===== src/rtl/riscv_pkg.sv =====
// Shared opcode constants and hazard-controller state encoding for the 5-stage core.
package riscv_pkg;

    localparam logic [6:0] OP_R   = 7'b0110011;
    localparam logic [6:0] OP_I   = 7'b0010011;
    localparam logic [6:0] OP_LD  = 7'b0000011;
    localparam logic [6:0] OP_SD  = 7'b0100011;
    localparam logic [6:0] OP_BEQ = 7'b1100011;

    localparam int SQ_W = 4;

    typedef enum logic [1:0] {
        ST_RUN   = 2'd0,
        ST_FLUSH = 2'd1
    } hz_state_t;

    function automatic logic uses_rs1(input logic [6:0] op);
        return (op == OP_R) || (op == OP_SD) || (op == OP_BEQ) ||
               (op == OP_I) || (op == OP_LD);
    endfunction

    function automatic logic uses_rs2(input logic [6:0] op);
        return (op == OP_R) || (op == OP_SD) || (op == OP_BEQ);
    endfunction

endpackage


===== src/rtl/hazard_sat_counter.sv =====
// Saturating up-counter for debug statistics; holds at all-ones instead of wrapping.
module hazard_sat_counter #(
    parameter int W = 16
) (
    input  logic         clk,
    input  logic         rst,
    input  logic         i_inc,
    output logic [W-1:0] o_count
);

    localparam logic [W-1:0] ONE = {{(W-1){1'b0}}, 1'b1};

    logic [W-1:0] r_count;

    always_ff @(posedge clk or posedge rst) begin
        if (rst)
            r_count <= '0;
        else if (i_inc && (r_count != '1))
            r_count <= r_count + ONE;
    end

    assign o_count = r_count;

endmodule


===== src/rtl/hazard_ctrl.sv =====
// Pipeline hazard controller: load-use stalls, taken-branch squash window and
// data-memory freezes, with saturating stall/flush debug counters.
module hazard_ctrl
    import riscv_pkg::*;
#(
    parameter int FLUSH_CYCLES = 1,
    parameter int CNT_W        = 16
) (
    input  logic             clk,
    input  logic             rst,
    input  logic [6:0]       if_id_ctrl,
    input  logic [4:0]       if_id_rs1,
    input  logic [4:0]       if_id_rs2,
    input  logic             id_ex_mem_read,
    input  logic [4:0]       id_ex_rd,
    input  logic             branch_taken,
    input  logic             mem_busy,
    output logic             pc_write,
    output logic             if_id_write,
    output logic             if_id_flush,
    output logic             id_ex_bubble,
    output logic             pipe_hold,
    output logic [1:0]       state_o,
    output logic [CNT_W-1:0] stall_cnt,
    output logic [CNT_W-1:0] flush_cnt
);

    // Squash counter holds the number of FLUSH cycles still to come after this one.
    localparam logic [SQ_W-1:0] SQ_RELOAD = (FLUSH_CYCLES > 0) ? SQ_W'(FLUSH_CYCLES - 1) : '0;
    localparam logic [SQ_W-1:0] SQ_ONE    = {{(SQ_W-1){1'b0}}, 1'b1};
    localparam logic            SQ_ENTER  = (FLUSH_CYCLES > 0);

    hz_state_t       r_state;
    hz_state_t       w_state_nxt;
    logic [SQ_W-1:0] r_sq;
    logic [SQ_W-1:0] w_sq_nxt;
    logic            w_load_use;
    logic            w_rs1_hit;
    logic            w_rs2_hit;
    logic            w_stall_inc;
    logic            w_flush_inc;

    assign w_rs1_hit  = uses_rs1(if_id_ctrl) && (id_ex_rd == if_id_rs1);
    assign w_rs2_hit  = uses_rs2(if_id_ctrl) && (id_ex_rd == if_id_rs2);
    assign w_load_use = id_ex_mem_read && (id_ex_rd != 5'd0) && (w_rs1_hit || w_rs2_hit);

    always_ff @(posedge clk or posedge rst) begin
        if (rst) begin
            r_state <= ST_RUN;
            r_sq    <= '0;
        end else begin
            r_state <= w_state_nxt;
            r_sq    <= w_sq_nxt;
        end
    end

    always_comb begin
        w_state_nxt = r_state;
        w_sq_nxt    = r_sq;
        if (!mem_busy) begin
            case (r_state)
                ST_RUN: begin
                    if (branch_taken && SQ_ENTER) begin
                        w_state_nxt = ST_FLUSH;
                        w_sq_nxt    = SQ_RELOAD;
                    end
                end
                ST_FLUSH: begin
                    if (branch_taken) begin
                        w_sq_nxt = SQ_RELOAD;
                    end else if (r_sq == '0) begin
                        w_state_nxt = ST_RUN;
                    end else begin
                        w_sq_nxt = r_sq - SQ_ONE;
                    end
                end
                default: begin
                    w_state_nxt = ST_RUN;
                    w_sq_nxt    = '0;
                end
            endcase
        end
    end

    always_comb begin
        pc_write     = 1'b1;
        if_id_write  = 1'b1;
        if_id_flush  = 1'b0;
        id_ex_bubble = 1'b0;
        pipe_hold    = 1'b0;
        w_stall_inc  = 1'b0;
        w_flush_inc  = 1'b0;
        if (rst) begin
            pc_write    = 1'b1;
            if_id_write = 1'b1;
        end else if (mem_busy) begin
            // EX is frozen, so any branch or load-use is re-presented next cycle.
            pc_write    = 1'b0;
            if_id_write = 1'b0;
            pipe_hold   = 1'b1;
            w_stall_inc = 1'b1;
        end else begin
            case (r_state)
                ST_RUN: begin
                    if (branch_taken) begin
                        if_id_flush  = 1'b1;
                        id_ex_bubble = 1'b1;
                        w_flush_inc  = 1'b1;
                    end else if (w_load_use) begin
                        pc_write     = 1'b0;
                        if_id_write  = 1'b0;
                        id_ex_bubble = 1'b1;
                        w_stall_inc  = 1'b1;
                    end
                end
                ST_FLUSH: begin
                    if_id_flush  = 1'b1;
                    id_ex_bubble = 1'b1;
                    w_flush_inc  = branch_taken;
                end
                default: begin
                    if_id_flush  = 1'b1;
                    id_ex_bubble = 1'b1;
                end
            endcase
        end
    end

    assign state_o = r_state;

    hazard_sat_counter #(.W(CNT_W)) u_stall_cnt (
        .clk     (clk),
        .rst     (rst),
        .i_inc   (w_stall_inc),
        .o_count (stall_cnt)
    );

    hazard_sat_counter #(.W(CNT_W)) u_flush_cnt (
        .clk     (clk),
        .rst     (rst),
        .i_inc   (w_flush_inc),
        .o_count (flush_cnt)
    );

endmodule


===== config.mk =====
export PLATFORM = asap7
export DESIGN_NAME = hazard_ctrl
export DESIGN_NICKNAME = d
export VERILOG_FILES = /design/src/rtl/riscv_pkg.sv /design/src/rtl/hazard_sat_counter.sv /design/src/rtl/hazard_ctrl.sv
export SDC_FILE = /design/constraint.sdc
export NUM_CORES = 1
export LEC_CHECK = 0
export BUFFER_PORTS_ARGS = -buffer_cell BUFx3_ASAP7_75t_R
export CAP_MARGIN = 20
export CORE_MARGIN = 0.75
export CORE_UTILIZATION = 45
export CORNER = WC
export DETAILED_ROUTE_END_ITERATION = 8
export GPL_TIMING_DRIVEN = 0
export PLACE_DENSITY = 0.78
export SYNTH_ARGS = -nofsm -noshare
export SYNTH_HDL_FRONTEND = slang
export SYNTH_HIERARCHICAL = 1
export SYNTH_MINIMUM_KEEP_SIZE = 0
export SYNTH_SLANG_ARGS = --single-unit

===== constraint.sdc =====
# times in ps, capacitances in fF
create_clock -name clk -period 1330 [get_ports clk]
set_input_delay 133 -clock clk [delete_from_list [all_inputs] [get_ports clk]]
set_output_delay 133 -clock clk [all_outputs]
set_load 0.5 [all_outputs]

==> flow_summary.json, run 1 <==
{
  "multi_input_area_um2": 17.7,
  "path_class": "in -> out",
  "drive_gt1_frac": 0.421,
  "core_um2": 75.6,
  "ios": 66,
  "synth_top_flop_cell": "DFFASRHQNx1",
  "synth_cells": 251,
  "clk_pin_slew_ps": 54,
  "ctsRootBufferMaster": "BUFx2",
  "vias_per_cell": 5.93,
  "wl_m2_um": 239,
  "num_vias": 2491,
  "gr-usage-m3": 0.134,
  "finalSetupViolations": 0,
  "crit_arrival_ps": 439,
  "finalWeightedCongestion": 0.571,
  "num-fill-cells": 429,
  "busiest_layer": "M2",
  "layout_common_cells": "63 x BUFx3, 50 x INVx1, 37 x DFFASRHQNx1, 37 x TIEHIx1",
  "firstDrtPassIters": 3,
  "hold_viol": 0,
  "grt_pass1_vias": 2362,
  "wl_per_cell_um": 1.45,
  "worst-path-max-fanout": 3,
  "initial_core_util": 0.459,
  "cts.sinks": 37,
  "grt_usage": 0.0721,
  "power.total_uw": 107,
  "rows": 32,
  "drc": 0,
  "dr_wl_m4_um": 64,
  "min_period_ps": 572,
  "clock_path_buffers": 2,
  "grtUsagem2": 0.161,
  "yosysWarnings": 34,
  "syn_area_per_cell_um2": 0.138,
  "status": "finished, final reports clean",
  "period_share": 0.430,
  "whs_ps": 66.5,
  "powerDensity_nw_per_um2": 2410,
  "hold_buffers": 0,
  "async_reset_ff_frac": 1.00,
  "reg2reg_depth": 7,
  "rsz0062_at_grt": "no",
  "grt_max_degree": 17,
  "area_growth_pct": 28.2,
  "grt_use_m4": 0.0371,
  "cts_setup_buffers": 0,
  "cap_violations": 0,
  "die_x_um": 10.3,
  "grt_pass1_wl_um": 1020,
  "hold_path_class": "in -> async",
  "drtIter0Drc": 43,
  "routed_wirelength_um": 608,
  "cp.required_ps": 1197,
  "overflow": 0,
  "seq_area_frac_synth": 0.405,
  "slew_viol_final": 0,
  "regArea_um2": 14.0,
  "synth_cell_type_count": 30,
  "finClkSkew_ps": 9.66,
  "numCtsBuffers": 5,
  "design.die.area_um2": 106,
  "r2r_slack_ps": 836,
  "slew_headroom": 0.337,
  "clk_latency_ps": 78,
  "syn_area_um2": 34.7,
  "worst_pin_slew_ps": 212,
  "start_kind": "input pin",
  "vdd_drop_max_mv": 0.611,
  "ys_ff_latch": 37,
  "htreeDepth": 2,
  "num_antenna_cells": 0,
  "portBuffers": 63,
  "clock.fmax_mhz": 1750,
  "die_h_um": 10.3,
  "final_net_count": 382,
  "final_common_cell": "BUFx3",
  "endpoint_kind": "primary output",
  "fin_setup_tns_ps": 0,
  "cts_resized": 0,
  "drtAntennaViolNets": 0,
  "wl_m3_um": 287,
  "leakage_nw": 457,
  "cts_tree": "built",
  "place_hpwl_um": 497
}
==> cell type report <==
type	instances	share of cell area
buffer	5	0.0115
tap	64	0.0420
multi-input combinational	154	0.398
sequential	37	0.316
timing repair buffer	63	0.124
inverter	51	0.0508
tie	38	0.0374
clock buffer	8	0.0207
==> sequential cells by signal, summed over array words and instances (netlist names) <==
| signal | flops |
|---|---|
| r_sq | 4 |
| state_o | 1 |
| u_flush_cnt/o_count | 16 |
| u_stall_cnt/o_count | 16 |
==> power by group <==
| part | internal (mW) | leakage (nW) | switching [mW] |
|---|---|---|---|
| Clock | 0.00941 | 15.6 | 0.00828 |
| Combinational | 0.0283 | 355 | 0.0188 |
| Sequential | 0.0335 | 86.5 | 0.00825 |
| Total | 0.0712 | 457 | 0.0353 |
==> critical path, cell delays in order <==
cell	delay (ps)
BUFx3	23
OR5x1	31
AND5x1	68
INVx1	17
OR4x1	67
OA21x2	44
BUFx2	30
BUFx3	25
==> final timing paths <==
| path | start | to |
|---|---|---|
| max | id_ex_rd[4] | pc_write |
| min | rst | r_sq[0] |
| max reg2reg | state_o[0] | u_stall_cnt/o_count[14] |
| min reg2reg | u_flush_cnt/o_count[15] | u_flush_cnt/o_count[15] |
| max in group asynchronous | rst | u_flush_cnt/o_count[4] |
| min in group clk | u_flush_cnt/o_count[15] | u_flush_cnt/o_count[15] |
==> cells by family (layout without fill, tap and decap cells) <==
family                    count (synthesis)  in the layout  share of synthesized area
other                                     4             38                    0.00505
buffers and inverters                    56            127                     0.0799
and+or+nand+nor                          91             91                      0.260
xor gates and xnor gates                 34             34                      0.160
AOI/OAI and AO/OA                        29             29                     0.0904
DFF                                      37             37                      0.405
==> per-layer routing <==
metal  vias to the layer above  part of all wire
M7                           -                 0
M6                           0                 0
M5                           0             0.028
M4                          27              0.11
M3                         141              0.47
M2                        1331              0.39
M1                         992                 -
==> cells in the mapped netlist, types with 3 or more instances <==
cell type | number | share of area
AO21x1 | 3 | 0.0076
XNOR2x1 | 6 | 0.030
OA211x2 | 6 | 0.020
AOI21x1 | 3 | 0.010
OR4x2 | 6 | 0.020
NAND2x1 | 3 | 0.0076
BUFx2 | 3 | 0.0063
AND3x1 | 9 | 0.023
OR4x1 | 11 | 0.032
NOR2x1 | 13 | 0.033
OR3x1 | 18 | 0.045
OA21x2 | 11 | 0.032
OR5x1 | 6 | 0.020
TIEHIx1 | 3 | 0.0038
OR2x4 | 4 | 0.013
OAI21x1 | 6 | 0.020
INVx1 | 50 | 0.063
XOR2x2 | 10 | 0.046
OR5x2 | 4 | 0.015
XNOR2x2 | 18 | 0.083
OR2x2 | 8 | 0.020
DFFASRHQNx1 | 37 | 0.40
==> per-stage QoR <==
step	area, um2	std cells	util	setup slack, ps
after floorplan	36.2	285	-	761
after global placement	43.5	412	0.576	710
after detailed placement	43.5	412	0.576	708
after CTS	44.5	420	0.588	758
after global routing	44.5	420	0.588	750
final	44.5	420	0.588	758
No activity file was read; power rests on OpenSTA's default activity.
==> run 2: changes to the inputs <==
Clock period 1330 ps to 560 ps, I/O delays scaled along.
==> run 2 against run 1 <==
  * Sequential cell count unchanged
  * Routed wire length down 0.33%
  * Final cell count is 0.24% higher
  * Combinational power grew 140%
  * Critical endpoint is now u_stall_cnt/o_count[14]
  * Clock power increased by 140%
  * Global-route usage hardly changed
==> flow_summary.json, run 2 (synthesis results as in run 1) <==
{
  "firstDrtPassIters": 4,
  "ctsRootBufferMaster": "BUFx2",
  "busiest_layer": "M2",
  "cts.sinks": 37,
  "worst_slack_ps": 65.8,
  "cp.required_ps": 609,
  "drtIter0Drc": 52,
  "start_kind": "flip-flop",
  "die_x_um": 10.3,
  "slew_headroom": 0.342,
  "design.die.area_um2": 106,
  "clock.fmax_mhz": 2020,
  "drc": 0,
  "final_net_count": 383,
  "finClkSkew_ps": 9.86,
  "grt_pass1_vias": 2366,
  "period_share": 0.882,
  "grt_use_m4": 0.0360,
  "clk_pin_slew_ps": 55,
  "endpoint_kind": "flip-flop",
  "core_um2": 75.6,
  "rsz0062_at_grt": "no",
  "final_common_cell": "BUFx3",
  "worst_pin_slew_ps": 211,
  "vdd_drop_max_mv": 1.45,
  "clk_latency_ps": 78,
  "crit_arrival_ps": 543,
  "portBuffers": 63,
  "reg2reg_depth": 7,
  "regArea_um2": 14.0,
  "num-fill-cells": 429,
  "htreeDepth": 2,
  "min_period_ps": 494,
  "die_h_um": 10.3,
  "area_growth_pct": 28.4,
  "fin_setup_tns_ps": 0,
  "drive_gt1_frac": 0.423,
  "finalSetupViolations": 0,
  "layout_common_cells": "63 x BUFx3, 50 x INVx1, 37 x DFFASRHQNx1, 37 x TIEHIx1",
  "multi_input_area_um2": 17.7,
  "hold_viol": 0,
  "clock_path_buffers": 2,
  "rows": 32,
  "finalWeightedCongestion": 0.571,
  "num_vias": 2455,
  "cts_resized": 0,
  "place_hpwl_um": 497,
  "grt_pass1_wl_um": 1020,
  "initial_core_util": 0.459,
  "path_class": "reg -> reg",
  "wl_per_cell_um": 1.44,
  "status": "finished, final reports clean",
  "grt_max_degree": 17,
  "slew_viol_final": 0,
  "num_antenna_cells": 0,
  "worst-path-max-fanout": 6,
  "numCtsBuffers": 5,
  "ios": 66,
  "grt_usage": 0.0721,
  "gr-usage-m3": 0.135,
  "pre_cts_ws_ps": 14.9,
  "drtAntennaViolNets": 0,
  "cap_violations": 0,
  "hold_path_class": "in -> async",
  "routed_wirelength_um": 606,
  "crit_slowest_cell": "DFFASRHQNx1",
  "overflow": 0,
  "powerDensity_nw_per_um2": 5690,
  "cts_tree": "built",
  "crit_path_frequent_cell": "INVx1",
  "leakage_nw": 458,
  "grtUsagem2": 0.162,
  "vias_per_cell": 5.83,
  "cpPeakStageDelay_ps": 106,
  "worstPathCellList": "INVx1, OR4x1, OAI21x1, INVx1, OR3x1, OR5x1, XNOR2x1"
}
[run 2: stage by stage]
| step | area [um2] | instances | util | power, mW | hold slack [ps] |
|---|---|---|---|---|---|
| floorplan | 36.2 | 285 | - | 0.177 | 46.5 |
| finish | 44.5 | 421 | 0.589 | 0.254 | 15.7 |
| CTS | 44.5 | 421 | 0.589 | 0.256 | 13.3 |
| detailed placement | 43.5 | 412 | 0.576 | 0.214 | 86.4 |
| global placement | 43.5 | 412 | 0.576 | 0.212 | 84.6 |
| global route | 44.5 | 421 | 0.589 | 0.265 | 11.6 |
[run 2: metal layers]
metal	up-vias	share of wire	routed length, um
M1	994	-	-
M2	1303	0.40	240
M3	131	0.48	288
M4	27	0.099	60
M5	0	0.028	17
M6	0	0	0
M7	-	0	0
[run 2: path summary, 6_finish.rpt]
check	startpoint	endpoint	slack (ps)
worst max-delay path	state_o[0]	u_stall_cnt/o_count[14]	66
worst min-delay path	rst	r_sq[0]	16
worst max register to register	state_o[0]	u_stall_cnt/o_count[14]	66
worst min register to register	u_flush_cnt/o_count[15]	u_flush_cnt/o_count[15]	84
max in group asynchronous	rst	u_flush_cnt/o_count[7]	452
min in group clk	mem_busy	r_sq[1]	21
[run 2: what timing repair did]
action	in CTS	in global routing
endpoints found under the setup margin	0	0
endpoints found under the hold margin	5	0
setup buffers	0	0
hold buffers	1	0
[run 2: final cells by class]
| class | count | share of cell area |
|---|---|---|
| Inverter | 51 | 0.0508 |
| Timing Repair Buffer | 64 | 0.125 |
| Buffer | 5 | 0.0115 |
| Sequential cell | 37 | 0.315 |
| Tap cell | 64 | 0.0419 |
| Clock buffer | 8 | 0.0206 |
| Tie cell | 38 | 0.0373 |
| Multi-Input combinational cell | 154 | 0.398 |
[run 2: power breakdown]
part,internal (mW),switching [mW]
sequential,0.0797,0.0196
combinational,0.0672,0.0446
clock,0.0223,0.0197
[run 2: worst max-delay path, delay by kind of cell, from the launching register on]
family                    cells  cell delay (ps)
buffers and inverters         2               87
DFF                           1              106
and+or+nand+nor               3              211
xor gates and xnor gates      1               21
AOI/OAI and AO/OA             1               41
